==> src/rtl/debounce_bank.sv <==
// debounce_bank: multi-channel switch debouncer with a shared sample
// prescaler, per-channel stability counters, and press-and-hold detection
// with auto-repeat. All outputs are registered; pulses are one clock wide
// and only appear on the clock after a sample tick.
module debounce_bank #(
  parameter int N          = 4,
  parameter int D          = 16,
  parameter int L          = 8,
  parameter int H          = 64,
  parameter int R          = 16,
  parameter bit ACTIVE_LOW = 1'b0
) (
  input  logic         clk,
  input  logic         rst,
  input  logic [N-1:0] in,
  output logic         tick,
  output logic [N-1:0] db,
  output logic [N-1:0] rise,
  output logic [N-1:0] fall,
  output logic [N-1:0] hold,
  output logic [N-1:0] rpt
);

  localparam int SC_W = $clog2(L);
  localparam int HC_W = $clog2(H + 1);
  localparam int RC_W = (R > 1) ? $clog2(R) : 1;

  localparam logic [SC_W-1:0] SC_LAST = SC_W'(L - 1);
  localparam logic [HC_W-1:0] HC_SAT  = HC_W'(H);
  localparam logic [HC_W-1:0] HC_PRE  = HC_W'(H - 1);
  localparam logic [RC_W-1:0] RC_LAST = RC_W'(R - 1);

  logic [N-1:0]    sync1_q, sync2_q;
  logic [D-1:0]    ctr_q, ctr_d;
  logic            tick_q, tick_d;
  logic [N-1:0]    db_q, db_d;
  logic [N-1:0]    rise_q, rise_d;
  logic [N-1:0]    fall_q, fall_d;
  logic [N-1:0]    hold_q, hold_d;
  logic [N-1:0]    rpt_q, rpt_d;
  logic [SC_W-1:0] sc_q [N];
  logic [SC_W-1:0] sc_d [N];
  logic [HC_W-1:0] hc_q [N];
  logic [HC_W-1:0] hc_d [N];
  logic [RC_W-1:0] rc_q [N];
  logic [RC_W-1:0] rc_d [N];
  logic [N-1:0]    s;

  // Synchronised inputs, optionally inverted so every output stays active-high.
  assign s = sync2_q ^ {N{ACTIVE_LOW}};

  // Free-running prescaler; tick is registered one clock after the wrap value.
  always_comb begin
    ctr_d  = ctr_q + D'(1);
    tick_d = (ctr_q == '1);
  end

  // Per-channel debounce and hold/repeat; state only moves on a tick cycle.
  always_comb begin
    db_d   = db_q;
    rise_d = '0;
    fall_d = '0;
    hold_d = '0;
    rpt_d  = '0;
    for (int i = 0; i < N; i++) begin
      sc_d[i] = sc_q[i];
      hc_d[i] = hc_q[i];
      rc_d[i] = rc_q[i];
      if (tick_q) begin
        if (s[i] == db_q[i]) begin
          sc_d[i] = '0;
        end else if (sc_q[i] == SC_LAST) begin
          db_d[i]   = ~db_q[i];
          sc_d[i]   = '0;
          rise_d[i] = ~db_q[i];
          fall_d[i] = db_q[i];
        end else begin
          sc_d[i] = sc_q[i] + SC_W'(1);
        end
        // Hold progress only counts ticks where the level was and stays high;
        // the rising tick itself and a falling tick both leave it at zero.
        if (db_q[i] && db_d[i]) begin
          if (hc_q[i] != HC_SAT) begin
            hc_d[i] = hc_q[i] + HC_W'(1);
            if (hc_q[i] == HC_PRE) begin
              hold_d[i] = 1'b1;
              rpt_d[i]  = 1'b1;
              rc_d[i]   = '0;
            end
          end else if (rc_q[i] == RC_LAST) begin
            rpt_d[i] = 1'b1;
            rc_d[i]  = '0;
          end else begin
            rc_d[i] = rc_q[i] + RC_W'(1);
          end
        end else begin
          hc_d[i] = '0;
          rc_d[i] = '0;
        end
      end
    end
  end

  // State registers; reset discards any debounce or hold progress at once.
  always_ff @(posedge clk or posedge rst) begin
    if (rst) begin
      sync1_q <= '0;
      sync2_q <= '0;
      ctr_q   <= '0;
      tick_q  <= 1'b0;
      db_q    <= '0;
      rise_q  <= '0;
      fall_q  <= '0;
      hold_q  <= '0;
      rpt_q   <= '0;
      for (int i = 0; i < N; i++) begin
        sc_q[i] <= '0;
        hc_q[i] <= '0;
        rc_q[i] <= '0;
      end
    end else begin
      sync1_q <= in;
      sync2_q <= sync1_q;
      ctr_q   <= ctr_d;
      tick_q  <= tick_d;
      db_q    <= db_d;
      rise_q  <= rise_d;
      fall_q  <= fall_d;
      hold_q  <= hold_d;
      rpt_q   <= rpt_d;
      for (int i = 0; i < N; i++) begin
        sc_q[i] <= sc_d[i];
        hc_q[i] <= hc_d[i];
        rc_q[i] <= rc_d[i];
      end
    end
  end

  assign tick = tick_q;
  assign db   = db_q;
  assign rise = rise_q;
  assign fall = fall_q;
  assign hold = hold_q;
  assign rpt  = rpt_q;

endmodule
==> config.mk <==
export PLATFORM = asap7
export DESIGN_NAME = debounce_bank
export DESIGN_NICKNAME = d
export VERILOG_FILES = /design/src/rtl/debounce_bank.sv
export SDC_FILE = /design/constraint.sdc
export NUM_CORES = 1
export LEC_CHECK = 0
export BUFFER_PORTS_ARGS = -buffer_cell BUFx2_ASAP7_75t_R
export CELL_PAD_IN_SITES_DETAIL_PLACEMENT = 1
export CELL_PAD_IN_SITES_GLOBAL_PLACEMENT = 1
export CORE_MARGIN = 1.2
export CORE_UTILIZATION = 51
export CORNER = TC
export DETAILED_ROUTE_END_ITERATION = 6
export PLACE_DENSITY_LB_ADDON = 0.1
export REMOVE_ABC_BUFFERS = 1
export SYNTH_ARGS = -nofsm -noshare
export SYNTH_HDL_FRONTEND = slang
export SYNTH_SLANG_ARGS = --single-unit
==> constraint.sdc <==
# times in ps, capacitances in fF
create_clock -name clk -period 365 [get_ports clk]
set_input_delay 54.75 -clock clk [delete_from_list [all_inputs] [get_ports clk]]
set_output_delay 54.75 -clock clk [all_outputs]
set_load 2 [all_outputs]
==> results of run 1 <==
worst reg2reg max path: cells and delay by family (launching register included):
| family | cells | stage delay, ps |
|---|---|---|
| and+or+nand+nor | 4 | 222 |
| xor gates and xnor gates | 1 | 38 |
| DFF | 1 | 73 |
power groups by stage:
stage               clock [mW]  sequential, mW  combinational, mW
finish                   0.179           0.186             0.0196
global route             0.193           0.186             0.0216
CTS                      0.183           0.186             0.0188
detailed placement           0           0.193             0.0181
global placement             0           0.193             0.0178
floorplan                    0           0.193             0.0147
final timing paths:
path | cells past startpoint | startpoint | slack, ps | end
min reg2reg | 1 | sync1_q[1]$_DFF_PP0_ | 42 | s[1]$_DFF_PP0_
min | 2 | in[1] | 7 | sync1_q[1]$_DFF_PP0_
max in group asynchronous | 3 | rst | 256 | rc_q[1]$_DFFE_PP0P_
max reg2reg | 5 | ctr_q[2]$_DFF_PP0_ | 17 | ctr_q[15]$_DFF_PP0_
min in group asynchronous | 2 | rst | 10 | sc_q[9]$_DFFE_PP0P_
max | 5 | ctr_q[2]$_DFF_PP0_ | 17 | ctr_q[15]$_DFF_PP0_
metal layers:
layer / vias up / wire [um] / global-route usage, %
M2: 2777 / 478 / 16.8
M6: 0 / 0 / 0
M5: 0 / 27 / 2.31
M3: 164 / 652 / 16.3
M4: 28 / 68 / 1.54
M7: - / 0 / 0
M1: 1841 / - / -
sequential cells by signal, summed over array words and instances, names as in the netlist, 12 cells and up:
| signal | cells |
|---|---|
| hc_q | 28 |
| ctr_q | 16 |
| rc_q | 16 |
| sc_q | 12 |
cells in the final DEF, fill, tap and decap left out:
cell and count:
NAND2x1 16, AND4x1 10, OR2x2 17, DFFASRHQNx1 101
OAI21x1 29, OA211x2 2, OAI22x1 3, OR4x1 5
INVx3 1, NOR3x1 4, XOR2x2 18, AO33x2 1
TIEHIx1 101, AND5x1 4, AO22x1 2, AOI21x1 4
AND2x2 13, AO31x2 2, AND3x1 25, BUFx4 9
OA31x2 6, BUFx2 38, OR3x1 28, AO21x1 48
BUFx6f 1, NOR2x1 21, BUFx3 7, OR5x1 11
INVx1 73, OA21x2 20, BUFx10 2, AO32x1 8
kinds of logic after synthesis:
group | Yosys count | synth area share (%)
buffers and inverters | 93 | 6.23
other | 1 | 0.0590
xor gates and xnor gates | 18 | 3.89
and+or+nand+nor | 154 | 19.4
DFF | 101 | 51.6
AOI/OAI and AO/OA | 125 | 18.7
final cells by class:
class	instances	area [sq um]	share of cell area, %
Multi-Input combinational cell	297	31.2	36.9
Clock buffer	16	1.69	2.00
Tap cell	88	2.57	3.03
Sequential cell	101	38.3	45.3
Tie cell	101	4.42	5.22
Inverter	74	3.27	3.86
Timing Repair Buffer	41	3.16	3.74
repair_timing:
action / in CTS / in global routing
resized for setup: 0 / 0
hold buffers: 4 / 3
hold endpoints to repair: 4 / 3
setup buffers: 0 / 0
metrics by stage:
step | hold slack (ps) | utilization, % | area (sq um)
after global placement | 46.9 | 57.8 | 82.4
after global routing | 1.00 | 59.4 | 84.6
after floorplan | 44.4 | - | 77.1
after CTS | 1.59 | 59.2 | 84.4
final | 6.73 | 59.4 | 84.6
after detailed placement | 47.8 | 57.8 | 82.4
==> flow_summary.ini, run 1 <==
[setup_path]
critPathMaxStageDelay_ps = 73
critPathCaptureType = register
path_buf_inv = 0
critPathArrivalTime_ps = 397
cpMostUsedCell = OR5x1
required_ps = 414
worstPathMaxFanout = 4
critPathSlowestCell = DFFASRHQNx1
cp_cell_sequence = OR5x1 > OR5x1 > OR5x1 > OR3x1 > XOR2x2
start_kind = register
crit_type = reg -> reg
critPathTopFamily = simple AND/OR/NAND/NOR gates

[cells_and_area]
fin_cells = 718
drive_gt1_share_pct = 21.7
area_delta_synth_final_pct = 14.1
final_nets = 631
fillers = 1019
diodes = 0

[power_and_ir_drop]
leakagePower_nw = 60.4
p_seq_share_pct = 48.4
p_clk_share_pct = 46.5
pwr-share-comb_pct = 5.1
p_int_mw = 0.269
p_per_area_nw_per_um2 = 4550
vdd_drop_max_uv = 1510
power_mw = 0.385
p_switching_mw = 0.116
switching_share_pct = 30.0

[synthesis]
synth_area_leaders = DFFASRHQNx1 52%, AO21x1 5.7%, OAI21x1 4.6%
ys_seq_elements = 101
ys.flop_type = DFFASRHQNx1
yosys-top-cells-count = 101 x DFFASRHQNx1, 74 x INVx1, 48 x AO21x1, 29 x OAI21x1, 28 x OR3x1
yosysTopAreaCell = DFFASRHQNx1
yosysMostFrequentCell = DFFASRHQNx1
synth_cells = 492
syn-cell-area_sq_um = 74.1
synth.distinct_cells = 27
avgSynthCellArea_sq_um = 0.151
synth_warnings = 1
synth_top_area_share_pct = 51.6
async_flop_share_pct = 100
yosysSeqAreaShare_pct = 51.6

[floorplanning]
initial_core_util_pct = 52.1
die-area_sq_um = 209
die_y_um = 14.5
fp.coreArea_sq_um = 142
die_x_um = 14.5
num_rows = 44
ioPinCount = 27

[clocking]
clk_latency_ps = 65
tritoncts = done
cts_buffer_depth = 2
numCtsBuffers = 9
cts.sinks = 101
clk_pin_slew_worst_paths_ps = 26
clock-root-buffer = BUFx4
cts-htree-levels = 3

[placement]
hpwlAfterDp_um = 877
gp_congestion = 0.528
dpl_worst_slack_ps = 21.3
dp.cells = 695
io_buffers = 26

[global_routing]
grt_pass1_wl_um = 2150
grt_pass1_vias = 4868
grt_start_max_net_pins = 51
grt_util_all_layers_pct = 7.60
grt_overflow = 0

[job]
cap_violations = 0

[timing]
max_slew_margin_pct = 53.5
finClkSkew_ps = 4.69
rsz0062_at_grt = false
hold_viol = 0
fmax_mhz = 2870
setup_viol = 0
slew_violations = 0
worst_pin_slew_ps = 149
worst_slack_ps = 17.1
fin_tns_setup_ps = 0
fin_crit_ps = 348
post-route-period-util_pct = 95.3

[drt]
firstDrtPassIters = 3
vias = 4810
ant_nets = 0
drtIter0Drc = 156
routed_wl_um = 1230
avgViaCountPerCell = 6.70
route.detailed.wl_per_inst_um = 1.71
drc_errors = 0

[worst_hold_path]
hp-class = in -> reg

[outcome]
status = finished, final reports clean
Power figures use the tool's default switching activity.
==> inputs of run 2 (changes only) <==
Settings changed: CELL_PAD_IN_SITES_DETAIL_PLACEMENT 1 to 2, CELL_PAD_IN_SITES_GLOBAL_PLACEMENT 1 to 2, CORE_UTILIZATION 51 to 43, GPL_TIMING_DRIVEN set to 0.
==> run 2 against run 1 <==
Clock power rose by 9%. Critical endpoint unchanged. Worst hold slack improved by 10 ps. Via count rose by 1.2%. Clock skew rose by 0.087 ps. Die area rose by 15%. Register-to-register slack got worse by 4 ps. Critical path type unchanged.
==> flow_summary.ini, run 2 (synthesis gave the netlist of run 1 again) <==
[floorplanning]
num_rows = 48
die_x_um = 15.5
die-area_sq_um = 241
ioPinCount = 27
fp.coreArea_sq_um = 169
die_y_um = 15.5
initial_core_util_pct = 43.8

[cells_and_area]
final_cell_mix = 101 x DFFASRHQNx1, 101 x TIEHIx1, 72 x INVx1, 48 x AO21x1, 35 x BUFx2
largest_reg_flops = 28
regArea_sq_um = 38.3
multi_input_area_sq_um = 31.2
diodes = 0
top_register = hc_q
fillers = 1101
reg_top3 = hc_q: 28 flops, ctr_q: 16 flops, rc_q: 16 flops
fin_util_pct = 50.8
area_delta_synth_final_pct = 16.1
drive_gt1_share_pct = 22.5
final_nets = 636

[global_routing]
grt_overflow = 0
grt_pass1_wl_um = 2290
grt_util_all_layers_pct = 7.10
grt_start_max_net_pins = 46
grt_pass1_vias = 4865

[drt]
drtIter0Drc = 75
wl_m2_um = 530
vias = 4869
drc_errors = 0
routed_wl_um = 1390
ant_nets = 0
dr_wl_m4_um = 61
avgViaCountPerCell = 6.66
route.detailed.wl_per_inst_um = 1.90
wl_m3_um = 768
firstDrtPassIters = 3

[timing]
setup_viol = 0
max_slew_margin_pct = 68.2
post-route-period-util_pct = 96.4
rsz0062_at_grt = false
hold_viol = 0
worst_pin_slew_ps = 102
fmax_mhz = 2840
slew_violations = 0
holdWs_ps = 17.2
fin_tns_setup_ps = 0
finClkSkew_ps = 4.78
fin_crit_ps = 352

[setup_path]
critPathCaptureType = register
worstPathMaxFanout = 4
crit_type = reg -> reg
critPathArrivalTime_ps = 403
required_ps = 416
critPathMaxStageDelay_ps = 70
cpMostUsedCell = OR5x1
cp_cell_sequence = OR5x1 > OR5x1 > OR5x1 > OR3x1 > XOR2x2
critPathSlowestCell = DFFASRHQNx1
start_kind = register

[clocking]
tritoncts = done
cts-htree-levels = 3
cts.sinks = 101
cts_buffer_depth = 2
numCtsBuffers = 9
clk_pin_slew_worst_paths_ps = 30
clk_latency_ps = 67
clock-root-buffer = BUFx4

[job]
cap_violations = 0

[placement]
gp_congestion = 0.519
hpwlAfterDp_um = 946
io_buffers = 26

[power_and_ir_drop]
vdd_drop_max_uv = 2120
power_mw = 0.403
p_per_area_nw_per_um2 = 4680
leakagePower_nw = 63.1

[worst_hold_path]
hp-class = in -> async

[outcome]
status = finished, final reports clean
run 2: repair_timing:
action / 4_1_cts / 5_1_grt
setup buffers: 2 / 4
setup endpoints to repair: 33 / 1
hold buffers: 8 / 1
endpoints found under the hold margin: 4 / 2
resized for setup: 2 / 0
pin swaps: 0 / 1
run 2: layout make-up:
class	instances	share of cell area (%)
tap	96	3.25
inverter	74	3.83
sequential	101	44.5
tie	101	5.13
clock buffer	12	1.74
multi-input combinational	297	36.2
timing repair buffer	46	4.96
clock inverter	4	0.390
run 2: path summary, 6_finish.rpt:
| kind | startpoint | to | slack (ps) | cells after the start |
|---|---|---|---|---|
| worst max-delay path | ctr_q[2]$_DFF_PP0_ | ctr_q[15]$_DFF_PP0_ | 13 | 5 |
| worst max register to register | ctr_q[2]$_DFF_PP0_ | ctr_q[15]$_DFF_PP0_ | 13 | 5 |
| worst min-delay path | rst | rc_q[7]$_DFFE_PP0P_ | 17 | 3 |
| min in group clk | in[1] | sync1_q[1]$_DFF_PP0_ | 18 | 3 |
| worst min register to register | sync1_q[3]$_DFF_PP0_ | s[3]$_DFF_PP0_ | 42 | 1 |
| max in group asynchronous | rst | hc_q[26]$_DFFE_PP0P_ | 260 | 4 |
run 2: power by group:
group,total (mW),internal (mW),switching (mW)
clock,0.195,0.0820,0.113
sequential,0.186,0.185,0.00104
combinational,0.0221,0.00536,0.0167
run 2: worst max-delay path, delay by kind of cell (launching register included):
kind	cells	cell delay [ps]
simple gates	4	227
xor+xnor	1	38
flops	1	70
run 2: per-layer routing:
layer	part of all wire [%]	vias up	global-route usage [%]
M3	55	120	15.6
M5	1.9	0	2.01
M2	38	2873	15.2
M4	4.4	25	1.58
M6	0	0	0
M7	0	-	0
M1	-	1851	-
run 2: metrics by stage:
stage,std cells,worst slack [ps],instance area (sq um)
2_1_floorplan,573,-142,77.1
3_3_place_gp,695,-286,81.8
3_5_place_dp,700,-59.4,83.0
4_1_cts,726,0.173,85.7
5_1_grt,731,1.93,86.1
6_report,731,13.1,86.1
==> inputs of run 3 (changes only) <==
==> constraint.sdc (replaced) <==
# times in ps, capacitances in fF
create_clock -name clk -period 365 [get_ports clk]
set_input_delay 0 -clock clk [delete_from_list [all_inputs] [get_ports clk]]
set_output_delay 0 -clock clk [all_outputs]
set_load 2 [all_outputs]
==> run 3 against run 2 <==
Non-clock buffer count increased by 15. Combinational power is 14% higher. Final cell count increased by 2.1%. Critical path depth is the same. Total power up 0.72%. Final area grew 1.3%. First-iteration DRC count up 2.7%. Clock power is essentially flat. Core utilization increased by 0.64 points. Maximum frequency is essentially flat. Largest power group unchanged.
==> flow_summary.ini, run 3 (synthesis gave the netlist of run 1 again) <==
[timing]
max_slew_margin_pct = 56.6
post-route-period-util_pct = 96.4
worst_slack_ps = 13.2
fmax_mhz = 2840
hold_viol = 0
rsz0062_at_grt = false
worst_pin_slew_ps = 139
slew_violations = 0
fin_crit_ps = 352
setup_viol = 0
finClkSkew_ps = 5.33

[power_and_ir_drop]
p_per_area_nw_per_um2 = 4650
pwr-share-comb_pct = 6.2
vdd_drop_max_uv = 2160
p_int_mw = 0.274
switching_share_pct = 32.4
p_switching_mw = 0.131
leakagePower_nw = 64.1
p_seq_share_pct = 45.8
p_clk_share_pct = 48.0

[floorplanning]
die_x_um = 15.5
die-area_sq_um = 241
initial_core_util_pct = 43.8
fp.coreArea_sq_um = 169
num_rows = 48
ioPinCount = 27
die_y_um = 15.5

[cells_and_area]
fin_cells = 746
largest_reg_flops = 28
reg_top3 = hc_q: 28 flops, ctr_q: 16 flops, rc_q: 16 flops
final_nets = 651
area_delta_synth_final_pct = 17.6
fillers = 1128
diodes = 0
final_cell_mix = 101 x DFFASRHQNx1, 101 x TIEHIx1, 72 x INVx1, 50 x BUFx2, 48 x AO21x1
top_register = hc_q
multi_input_area_sq_um = 31.2
regArea_sq_um = 38.3
drive_gt1_share_pct = 24.3

[drt]
wl_m2_um = 546
drc_errors = 0
route.detailed.wl_per_inst_um = 1.90
ant_nets = 0
avgViaCountPerCell = 6.64
vias = 4953
routed_wl_um = 1420
wl_m3_um = 782
dr_wl_m4_um = 66
drtIter0Drc = 77
firstDrtPassIters = 3

[global_routing]
grt_pass1_vias = 4958
grt_overflow = 0
grt_start_max_net_pins = 46
grt_util_all_layers_pct = 7.27
grt_pass1_wl_um = 2340

[setup_path]
crit_type = reg -> reg
r2r_setup_slack_ps = 13
start_kind = register
critPathCaptureType = register
required_ps = 416
r2r_cells = 5
worstPathMaxFanout = 4
r2r_start = ctr_q[4]$_DFF_PP0_
r2r-end = ctr_q[15]$_DFF_PP0_
critPathArrivalTime_ps = 403

[outcome]
status = finished, final reports clean

[clocking]
cts-htree-levels = 3
cts.sinks = 101
numCtsBuffers = 9
tritoncts = done
cts_buffer_depth = 2
clk_latency_ps = 67
clk_pin_slew_worst_paths_ps = 31
clock-root-buffer = BUFx4

[placement]
dp.cells = 700
hpwlAfterDp_um = 946
io_buffers = 26
dpl_worst_slack_ps = -59.4
gp_congestion = 0.519

[worst_hold_path]
hp-class = in -> async

[job]
cap_violations = 0
-- run 3: cell types whose count changed in the layout (fill, tap and decap cells not counted) --
cell | previous run | this run
INVx2 | 0 | 1
BUFx2 | 35 | 50
INVx3 | 4 | 3
-- run 3: worst max-delay path, stage by stage, from the launching register on --
cell and delay (ps):
DFFASRHQNx1 69, OR5x1 65, OR5x1 60, OR5x1 62
OR3x1 43, XOR2x2 38
-- run 3: repair_timing --
| action | in CTS | in global routing |
|---|---|---|
| pin swaps | 0 | 1 |
| endpoints found under the hold margin | 60 | 0 |
| gates resized for setup | 1 | 0 |
| hold buffers | 24 | 0 |
| setup buffers | 2 | 4 |
| endpoints found under the setup margin | 33 | 1 |
-- run 3: power groups by stage --
stage                     sequential (mW)  combinational, mW  clock (mW)
after floorplan                     0.193             0.0147           0
after CTS                           0.186             0.0245       0.199
final                               0.186             0.0251       0.195
after global placement              0.193             0.0171           0
after detailed placement            0.193             0.0202           0
after global routing                0.186             0.0271       0.209
-- run 3: worst max path at each step --
stage | slack [ps] | from | endpoint | depth (start not counted)
3_3_place_gp | -286 | tick$_DFF_PP0_ | hc_q[20]$_DFFE_PP0P_ | 4
3_5_place_dp | -59 | tick$_DFF_PP0_ | rc_q[10]$_DFFE_PP0P_ | 5
6_report | 13 | ctr_q[4]$_DFF_PP0_ | ctr_q[15]$_DFF_PP0_ | 5
2_1_floorplan | -142 | tick$_DFF_PP0_ | hc_q[20]$_DFFE_PP0P_ | 4
4_1_cts | 0.2 | ctr_q[2]$_DFF_PP0_ | ctr_q[15]$_DFF_PP0_ | 5
5_1_grt | 2 | tick$_DFF_PP0_ | rc_q[14]$_DFFE_PP0P_ | 5
-- run 3: layout make-up --
type / count / area share (%)
sequential: 101 / 43.9
timing repair buffer: 61 / 6.15
multi-input combinational: 297 / 35.8
inverter: 74 / 3.76
tie: 101 / 5.07
clock buffer: 12 / 1.72
clock inverter: 4 / 0.385
tap: 96 / 3.21
-- run 3: through the flow --
step	instance area [sq um]	TNS (ps)	util, %	power [mW]	hold WS (ps)
detailed placement	83.0	-667	49.0	0.213	5.48
floorplan	77.1	-4592	-	0.207	-10.4
finish	87.2	0	51.5	0.406	7.67
global placement	81.8	-11391	48.3	0.210	5.42
global route	87.2	0	51.5	0.422	7.47
CTS	86.8	0	51.3	0.409	2.88
-- run 3: per-layer routing --
layer | share of wire [%] | track usage [%]
M2 | 38 | 15.3
M3 | 55 | 16.3
M4 | 4.6 | 1.58
M5 | 1.8 | 1.96
M6 | 0 | 0
M7 | 0 | 0
